[config.mk]
export PLATFORM = ihp-sg13g2
export DESIGN_NAME = antirrebote_ff
export DESIGN_NICKNAME = d
export VERILOG_FILES = /design/src/rtl/antirrebote_ff.sv
export SDC_FILE = /design/constraint.sdc
export NUM_CORES = 1
export LEC_CHECK = 0
export BUFFER_PORTS_ARGS = -buffer_cell sg13g2_buf_2
export CORE_UTILIZATION = 52
export CTS_CLUSTER_SIZE = 6
export DETAILED_ROUTE_END_ITERATION = 8
export GPL_TIMING_DRIVEN = 0
export PLACE_DENSITY_LB_ADDON = 0.05
export SKIP_LAST_GASP = 1
export SYNTH_ARGS = -nofsm -noshare
export SYNTH_HDL_FRONTEND = slang
export SYNTH_SLANG_ARGS = --single-unit
[constraint.sdc]
create_clock -name clk -period 0.8 [get_ports clk]
set_input_delay 0.16 -clock clk [delete_from_list [all_inputs] [get_ports clk]]
set_output_delay 0.16 -clock clk [all_outputs]
set_load 0.005 [all_outputs]
[src/rtl/antirrebote_ff.sv]
// Multi-channel push-button debouncer: per-channel 2-flop synchroniser,
// enable-qualified sample history, and a registered output that moves only on a full run.

module antirrebote_lane #(
  parameter int SAMPLES = 4
) (
  input  logic clk,
  input  logic reset,
  input  logic boton,
  input  logic enable,
  output logic salida
);

  logic               s1_q, s1_d;
  logic               s2_q, s2_d;
  logic [SAMPLES-1:0] hist_q, hist_d;
  logic               sal_q, sal_d;

  always_comb begin
    s1_d   = boton;
    s2_d   = s1_q;
    hist_d = hist_q;
    sal_d  = sal_q;
    if (enable) begin
      hist_d = {hist_q[SAMPLES-2:0], s2_q};
      // The decision uses the history including this edge's sample
      if (&hist_d)       sal_d = 1'b1;
      else if (~|hist_d) sal_d = 1'b0;
    end
  end

  always_ff @(posedge clk or negedge reset) begin
    if (!reset) begin
      s1_q   <= 1'b0;
      s2_q   <= 1'b0;
      hist_q <= '0;
      sal_q  <= 1'b0;
    end else begin
      s1_q   <= s1_d;
      s2_q   <= s2_d;
      hist_q <= hist_d;
      sal_q  <= sal_d;
    end
  end

  assign salida = sal_q;

endmodule

module antirrebote_ff #(
  parameter int WIDTH   = 16,
  parameter int SAMPLES = 4
) (
  input  logic             clk,
  input  logic             reset,
  input  logic [WIDTH-1:0] botones,
  input  logic             enable,
  output logic [WIDTH-1:0] salida
);

  for (genvar i = 0; i < WIDTH; i++) begin : g_lane
    antirrebote_lane #(.SAMPLES(SAMPLES)) u_lane (
      .clk    (clk),
      .reset  (reset),
      .boton  (botones[i]),
      .enable (enable),
      .salida (salida[i])
    );
  end

endmodule

; ---- Yosys cells after proc, flatten, opt, wreduce, memory -nomap -nowiden
; Index checks and enable logic that the tools add are counted.
[totals]
reg_bits = 96
latch_bits = 0
ram_bits = 0
mem_bits_ro = 0
input_bits = 19
out_inout_bits = 16
n_memories = 0
[classes]
n_addsub = 0
multipliers = 0
n_div = 0
magnitude_cmp = 0
eq_ne = 16
shift = 0
mux = 32
bitwise = 0
n_reduce_logical = 48
[ops]
columns = cell, n
row1 = 4-bit AND reduction, 16
row2 = 4-bit OR reduction, 16
row3 = 1-bit 2-to-1 mux, 32
row4 = "2-bit by 1-bit inequality test with 1-bit output, second input constant", 16
row5 = 2-bit AND reduction, 16

; ---- Longest topological paths before layout
; Gate-level depths: netlist of the first run.
[depth]
word_depth = 3
ltp_mapped = 5

; ---- Modules after synthesis
; From an unflattened synthesis of the first run, not the netlist that was laid out.
[unflattened]
cells_unflattened = 240
hier_area_um2 = 6531.8
[by_module_without_submodules]
columns = module, n_inst, cells_each, area_each_um2
row1 = antirrebote_lane, 16, 15, 408.2

; ---- Worst setup path after synthesis of the first run
; OpenSTA, ideal clock, no wires.
[synth_timing]
path_type = input to register
from = input enable
to = register g_lane[5].u_lane.hist_q[1]
arrival_ns = 0.510
slack_ns = 0.168
cell_stages = 4
n_path_buf = 3
cell_sequence = buf_16 -> buf_16 -> buf_16 -> mux2_1
[synth_rtl]
columns = element, line_no
row1 = from (decl), 57  ; input logic enable,
row2 = to (signal assigned), 41  ; hist_q <= hist_d;
row3 = to (decl), 16  ; logic [SAMPLES-1:0] hist_q, hist_d;
; No word-level cell between the ends.

; ---- Final worst setup path of the first run
[layout_timing]
from = input enable
to = register g_lane[1].u_lane.hist_q[0]
[layout_rtl]
columns = element, line_no
row1 = to (signal assigned), 41
row2 = to (decl), 16
; No word-level cell between the ends.

==> results.sh, run 1 <==
export IMPL_outcome="complete, but fails checks"
export IMPL_violations="max-fanout violations"
export IMPL_wl_metal2_mm=5.39
export IMPL_cp_arrival_ps=1000
export IMPL_cts_root_buf="buf_4"
export IMPL_drive_gt1_frac=0.303
export IMPL_max_clock_freq_mhz=1290
export IMPL_io_buffers=33
export IMPL_fin_util=0.624
export IMPL_finalClockSkew_ps=2.87
export IMPL_drtPass1Iterations=4
export IMPL_drt_wl_total_mm=9.30
export IMPL_insertion_delay_ps=340
export IMPL_die_y_um=150
export IMPL_drtIter0Drc=65
export IMPL_ant_nets=0
export IMPL_initial_utilization=0.531
export IMPL_slew_violations=0
export IMPL_fin_tns_setup_ps=0
export IMPL_ys_seq_area_frac=0.681
export IMPL_ys_warn_count=1
export IMPL_drt_vias_per_instance=6.09
export IMPL_vias=2089
export IMPL_reg2reg_from="g_lane[12].u_lane.hist_q[1]$_DFFE_PN0P_"
export IMPL_grt_max_degree=17
export IMPL_routed_wl_metal4_um=13
export IMPL_power_total_mw=10.6
export IMPL_min_from="enable"
export IMPL_fin_crit_sh=0.968
export IMPL_synthDistinctLibCells=13
export IMPL_rsz0062_at_grt="yes"
export IMPL_cts_path_max_buffers=2
export IMPL_grt_pass1_vias=2355
export IMPL_diodes=0
export IMPL_place_area_sq_um=7400
export IMPL_gp_congestion=0.467
export IMPL_cp_required_ps=1020
export IMPL_fill_cells=597
export IMPL_setup_violations_final=0
export IMPL_grt_pass1_wl_mm=15.3
export IMPL_metal3_length_mm=3.90
export IMPL_io_pins=35
export IMPL_drv_fanout=1
export IMPL_mostFrequentLayoutCells="dfrbpq_1 (82), mux2_1 (40), buf_1 (39)"
export IMPL_vdd_drop_max_mv=11.9
export IMPL_final_area_sq_um=8120
export IMPL_relSlewSlack=0.864
export IMPL_synth_seq_cells=96
export IMPL_crit_path_top_delay_cell="mux2_1"
export IMPL_overflow=0
export IMPL_n_tap_cell=0
export IMPL_cts_sinks=96
export IMPL_syn_num_nets=268
export IMPL_max_stage_delay_ps=170
export IMPL_tightest_slew_ps=340
export IMPL_htree_num_levels=4
export IMPL_worst_setup_path_type="in -> reg"
export IMPL_cp_start_kind="input port"
export IMPL_period_minus_slack_ps=774
export IMPL_maxCapViolCount=0
export IMPL_power_leakage_nw=374
export IMPL_grt_antenna_before_repair=0
export IMPL_die_width_um=150
export IMPL_areaGrowthSynthToFinish_pct=17.6
export IMPL_hold_class="in -> reg"
export IMPL_setup_worst_path_end_class="flip-flop"
export IMPL_synthCells=249
export IMPL_dp_hpwl_mm=6.33
export IMPL_layout_nets=364
export IMPL_path_cells="buf_16 > buf_4 > buf_16 > buf_4 > buf_16 > buf_4 > mux2_1"
export IMPL_placementRows=30
export IMPL_cp_startpoint="enable"
export IMPL_crit_fanout=8
export IMPL_dieArea_sq_um=22600
export IMPL_route_detailed_drc=0
export IMPL_wl_per_cell_um=27.1
export IMPL_layout_commonest_cell="dfrbpq_1"
export IMPL_avgSynthCellArea_sq_um=27.7
export IMPL_p_per_area_nw_per_um2=1300
export IMPL_syn_area_sq_um=6910
export IMPL_core_area_sq_um=13000
export IMPL_cts_tree="built"
export IMPL_finalHoldViolations=0
export IMPL_grt_usage=0.0619
export IMPL_cts_buffers=17
export IMPL_clkTransAtPathRegs_ps=40
layer usage:
| metal | share of wire | vias to the layer above | track usage |
|---|---|---|---|
| Metal1 | - | 1153 | - |
| Metal2 | 0.58 | 932 | 0.163 |
| Metal3 | 0.42 | 4 | 0.0928 |
| Metal4 | 0.0014 | 0 | 0 |
| Metal5 | 0 | - | 0 |
power breakdown:
group	internal, mW	switching, mW
logic	0.491	0.289
clock network	1.51	1.12
registers	6.93	0.228
synthesized netlist by cell type:
cell type	instances	area, sq um
dfrbpq_1	96	4700
mux2_1	40	726
o21ai_1	32	290
buf_1	16	116
inv_1	16	87.1
nor4_2	10	218
and4_1	8	116
and4_2	8	131
mux2_2	8	160
nor4_1	6	65.3
buf_16	4	181
buf_8	4	94.3
inv_8	1	18.1
worst max-delay path, delay by kind of cell:
kind	cells	cell delay (ps)
buffers and inverters	6	650
multiplexers	1	170
worst paths after layout:
check | end | slack (ps) | cells past startpoint
max | g_lane[1].u_lane.hist_q[0]$_DFFE_PN0P_ | 30 | 7
min | g_lane[3].u_lane.salida$_DFFE_PN0P_ | 120 | 4
max reg2reg | g_lane[12].u_lane.salida$_DFFE_PN0P_ | 150 | 3
min reg2reg | g_lane[15].u_lane.s2_q$_DFF_PN0_ | 190 | 0
max in group asynchronous | g_lane[13].u_lane.hist_q[1]$_DFFE_PN0P_ | 160 | 4
min in group asynchronous | g_lane[6].u_lane.salida$_DFFE_PN0P_ | 320 | 3
area by class of cell:
| type | count | area, sq um | share of cell area |
|---|---|---|---|
| multi-input cells | 112 | 1710 | 0.210 |
| plain buffers | 8 | 276 | 0.0340 |
| clock buffers | 17 | 392 | 0.0483 |
| repair buffers | 93 | 911 | 0.112 |
| inverters | 17 | 105 | 0.0130 |
| flip-flops and latches | 96 | 4730 | 0.582 |
kinds of logic (layout without fill, tap and decap cells):
kind of cell | Yosys count | count (layout) | share of synthesized area
compound gates | 32 | 32 | 0.0420
flops | 96 | 96 | 0.681
simple gates | 32 | 32 | 0.0767
mux | 48 | 48 | 0.128
buf+inv | 41 | 135 | 0.0720
flip-flops by register name (all words and copies together), names as in the netlist:
register	cells
g_lane.u_lane.s1_q	16
g_lane.u_lane.salida	16
g_lane.u_lane.hist_q	48
g_lane.u_lane.s2_q	16
stage by stage:
step                      hold WS, ps  setup slack (ps)  cells
after floorplan                   184               168    249
after global placement            184              -791    282
after detailed placement          184              -932    309
after CTS                         118              10.3    340
after global routing              112             -21.0    343
final                             122              25.9    343
timing repair:
item                                    in CTS  in global routing
pin swaps                                    0                  0
endpoints found under the setup margin      65                  9
gates resized for setup                     23                  0
gates cloned                                 0                  0
setup buffers                               14                  3
hold buffers                                16                  0
endpoints found under the hold margin       16                  0
Note: power is estimated with default switching activity, not from simulation.
==> run 2, diff against run 1 <==
--- a/config.mk
+++ b/config.mk
@@ -5,12 +5,15 @@
 export SDC_FILE = /design/constraint.sdc
 export NUM_CORES = 1
 export LEC_CHECK = 0
+export ABC_AREA = 1
 export BUFFER_PORTS_ARGS = -buffer_cell sg13g2_buf_2
+export CORE_ASPECT_RATIO = 1.2
 export CORE_UTILIZATION = 52
 export CTS_CLUSTER_SIZE = 6
 export DETAILED_ROUTE_END_ITERATION = 8
 export GPL_TIMING_DRIVEN = 0
 export PLACE_DENSITY_LB_ADDON = 0.05
+export SKIP_CTS_REPAIR_TIMING = 1
 export SKIP_LAST_GASP = 1
 export SYNTH_ARGS = -nofsm -noshare
 export SYNTH_HDL_FRONTEND = slang
==> run 2 against run 1 <==
Net effect: the run still ends with max-fanout violations unresolved; clock skew about the same; total power is 3.9% higher; worst hold slack got worse by 100 ps; sequential cell count unchanged; clock power is essentially flat; routed wire length grew 14%; non-clock buffer count unchanged; fmax is 2.5% higher; core utilization increased by 0.11 points; largest cell class unchanged; highest routed layer unchanged.
==> results.sh, run 2 <==
export IMPL_outcome="complete, but fails checks"
export IMPL_violations="max-fanout violations"
export IMPL_cts_root_buf="buf_4"
export IMPL_synth_simple_gate_area_share=0.157
export IMPL_final_area_sq_um=8230
export IMPL_drtPass1Iterations=4
export IMPL_overflow=0
export IMPL_route_detailed_drc=0
export IMPL_drtIter0Drc=66
export IMPL_dieArea_sq_um=22900
export IMPL_grt_antenna_before_repair=0
export IMPL_die_y_um=162
export IMPL_gp_congestion=0.473
export IMPL_cts_tree="built"
export IMPL_hold_ws_ps=19.9
export IMPL_cp_num_buf_inv=1
export IMPL_cp_arrival_ps=590
export IMPL_synth_common_cells="dfrbpq_1 (96), inv_1 (67), nand2_1 (54)"
export IMPL_r2r_cells=8
export IMPL_grt_max_degree=17
export IMPL_hold_class="in -> reg"
export IMPL_netlist_top_cells_area="dfrbpq_1 (67%), nand2_1 (5.6%), inv_1 (5.2%)"
export IMPL_tightest_slew_ps=223
export IMPL_avgSynthCellArea_sq_um=18.4
export IMPL_synth_seq_cells=96
export IMPL_power_leakage_nw=361
export IMPL_syn_area_sq_um=7040
export IMPL_slew_violations=0
export IMPL_areaGrowthSynthToFinish_pct=17.0
export IMPL_synthCells=382
export IMPL_metal3_length_mm=4.28
export IMPL_max_clock_freq_mhz=1320
export IMPL_drt_wl_total_mm=10.6
export IMPL_layout_commonest_cell="dfrbpq_1"
export IMPL_maxCapViolCount=0
export IMPL_place_area_sq_um=7530
export IMPL_cts_path_max_buffers=2
export IMPL_reg2reg_from="g_lane[4].u_lane.salida$_DFFE_PN0P_"
export IMPL_reg2reg_slack_ps=60
export IMPL_largest_reg_flops=48
export IMPL_fin_crit_sh=0.944
export IMPL_dp_hpwl_mm=7.66
export IMPL_ys_seq_area_frac=0.668
export IMPL_synth_area_leader_cell="dfrbpq_1"
export IMPL_setup_ws_ps=45.1
export IMPL_fill_cells=670
export IMPL_grt_pass1_vias=2642
export IMPL_max_stage_delay_ps=190
export IMPL_placementRows=33
export IMPL_setup_violations_final=0
export IMPL_drive_gt1_frac=0.186
export IMPL_place_worst_setup_slack_ps=-762
export IMPL_io_pins=35
export IMPL_cp_start_kind="flip-flop"
export IMPL_vias=2576
export IMPL_drv_fanout=1
export IMPL_vdd_drop_max_mv=10.0
export IMPL_min_to="g_lane[14].u_lane.hist_q[1]$_DFFE_PN0P_"
export IMPL_cp_startpoint="g_lane[3].u_lane.salida$_DFFE_PN0P_"
export IMPL_cts_buffers=17
export IMPL_synth_xor_area_frac=0
export IMPL_period_minus_slack_ps=755
export IMPL_drt_vias_per_instance=5.43
export IMPL_routed_wl_metal4_um=136
export IMPL_p_per_area_nw_per_um2=1330
export IMPL_diodes=0
export IMPL_setup_worst_path_end_class="output port"
export IMPL_insertion_delay_ps=330
export IMPL_synth_comb_area_leader="simple AND/OR/NAND/NOR gates"
export IMPL_initial_utilization=0.534
export IMPL_synthDistinctLibCells=17
export IMPL_worstReg2RegEnd="g_lane[4].u_lane.salida$_DFFE_PN0P_"
export IMPL_finalHoldViolations=0
export IMPL_ys_warn_count=1
export IMPL_finalClockSkew_ps=3.03
export IMPL_mostFrequentLayoutCells="dfrbpq_1 (87), inv_1 (67), nand2_1 (54)"
export IMPL_crit_family="flip-flops"
export IMPL_ys_flop_type="dfrbpq_1"
export IMPL_n_tap_cell=0
export IMPL_crit_path_top_delay_cell="dfrbpq_2"
export IMPL_holdPathStages=3
export IMPL_synth_top_area_frac=0.668
export IMPL_syn_num_nets=401
export IMPL_regMostFlops="g_lane.u_lane.hist_q"
export IMPL_grt_pass1_wl_mm=16.9
export IMPL_relSlewSlack=0.911
export IMPL_wl_per_cell_um=22.5
export IMPL_cp_required_ps=640
export IMPL_clkTransAtPathRegs_ps=30
export IMPL_ant_nets=0
export IMPL_cts_sinks=96
export IMPL_die_width_um=141
export IMPL_core_area_sq_um=13200
export IMPL_crit_fanout=2
export IMPL_worst_setup_path_type="reg -> out"
export IMPL_min_from="enable"
export IMPL_path_cells="buf_2"
export IMPL_synth_compound_area_share=0.0709
export IMPL_rsz0062_at_grt="yes"
export IMPL_synth_mux_area_fraction=0
export IMPL_io_buffers=33
export IMPL_grt_usage=0.0673
export IMPL_synth_most_common_cell="dfrbpq_1"
export IMPL_htree_num_levels=4
export IMPL_wl_metal2_mm=6.23
export IMPL_layout_nets=495
run 2: cell families (layout without fill, tap and decap cells):
logic type	after synthesis	after routing
compound gates	55	55
simple gates	137	137
flops	96	96
buf+inv	94	186
run 2: worst max-delay path by stage:
stage / endpoint / slack (ps) / cells after the start
5_1_grt: g_lane[4].u_lane.salida$_DFFE_PN0P_ / -20 / 8
3_5_place_dp: g_lane[6].u_lane.hist_q[2]$_DFFE_PN0P_ / -760 / 8
3_3_place_gp: g_lane[0].u_lane.s2_q$_DFF_PN0_ / -770 / 1
6_report: salida[3] / 50 / 1
4_1_cts: g_lane[12].u_lane.hist_q[1]$_DFFE_PN0P_ / -420 / 8
2_1_floorplan: g_lane[13].u_lane.salida$_DFFE_PN0P_ / 180 / 7
run 2: cell type report:
type                    instances  area, sq um  share of cell area
plain buffers                  10          234              0.0284
clock buffers                  17          392              0.0476
inverters                      68          383              0.0465
multi-input cells             192         1600               0.195
flip-flops and latches         96         4720               0.573
repair buffers                 91          904               0.110
run 2: metrics by stage:
stage | power, mW | utilization | cells | TNS (ps)
2_1_floorplan | 7.90 | - | 382 | 0
5_1_grt | 11.4 | 0.625 | 474 | -56.1
3_3_place_gp | 8.33 | 0.557 | 415 | -71610
3_5_place_dp | 8.39 | 0.572 | 442 | -42160
6_report | 11.0 | 0.625 | 474 | 0
4_1_cts | 11.0 | 0.602 | 459 | -13870
run 2: power by group:
part           switching [mW]  internal, mW
registers               0.194          7.16
clock network            1.09          1.51
logic                   0.499         0.532
total                    1.78          9.20
run 2: per-layer routing:
| metal | global-route usage | share of wire | vias to the layer above |
|---|---|---|---|
| Metal1 | - | - | 1429 |
| Metal5 | 0 | 0 | - |
| Metal4 | 0 | 0.013 | 0 |
| Metal2 | 0.178 | 0.59 | 1118 |
| Metal3 | 0.101 | 0.40 | 29 |
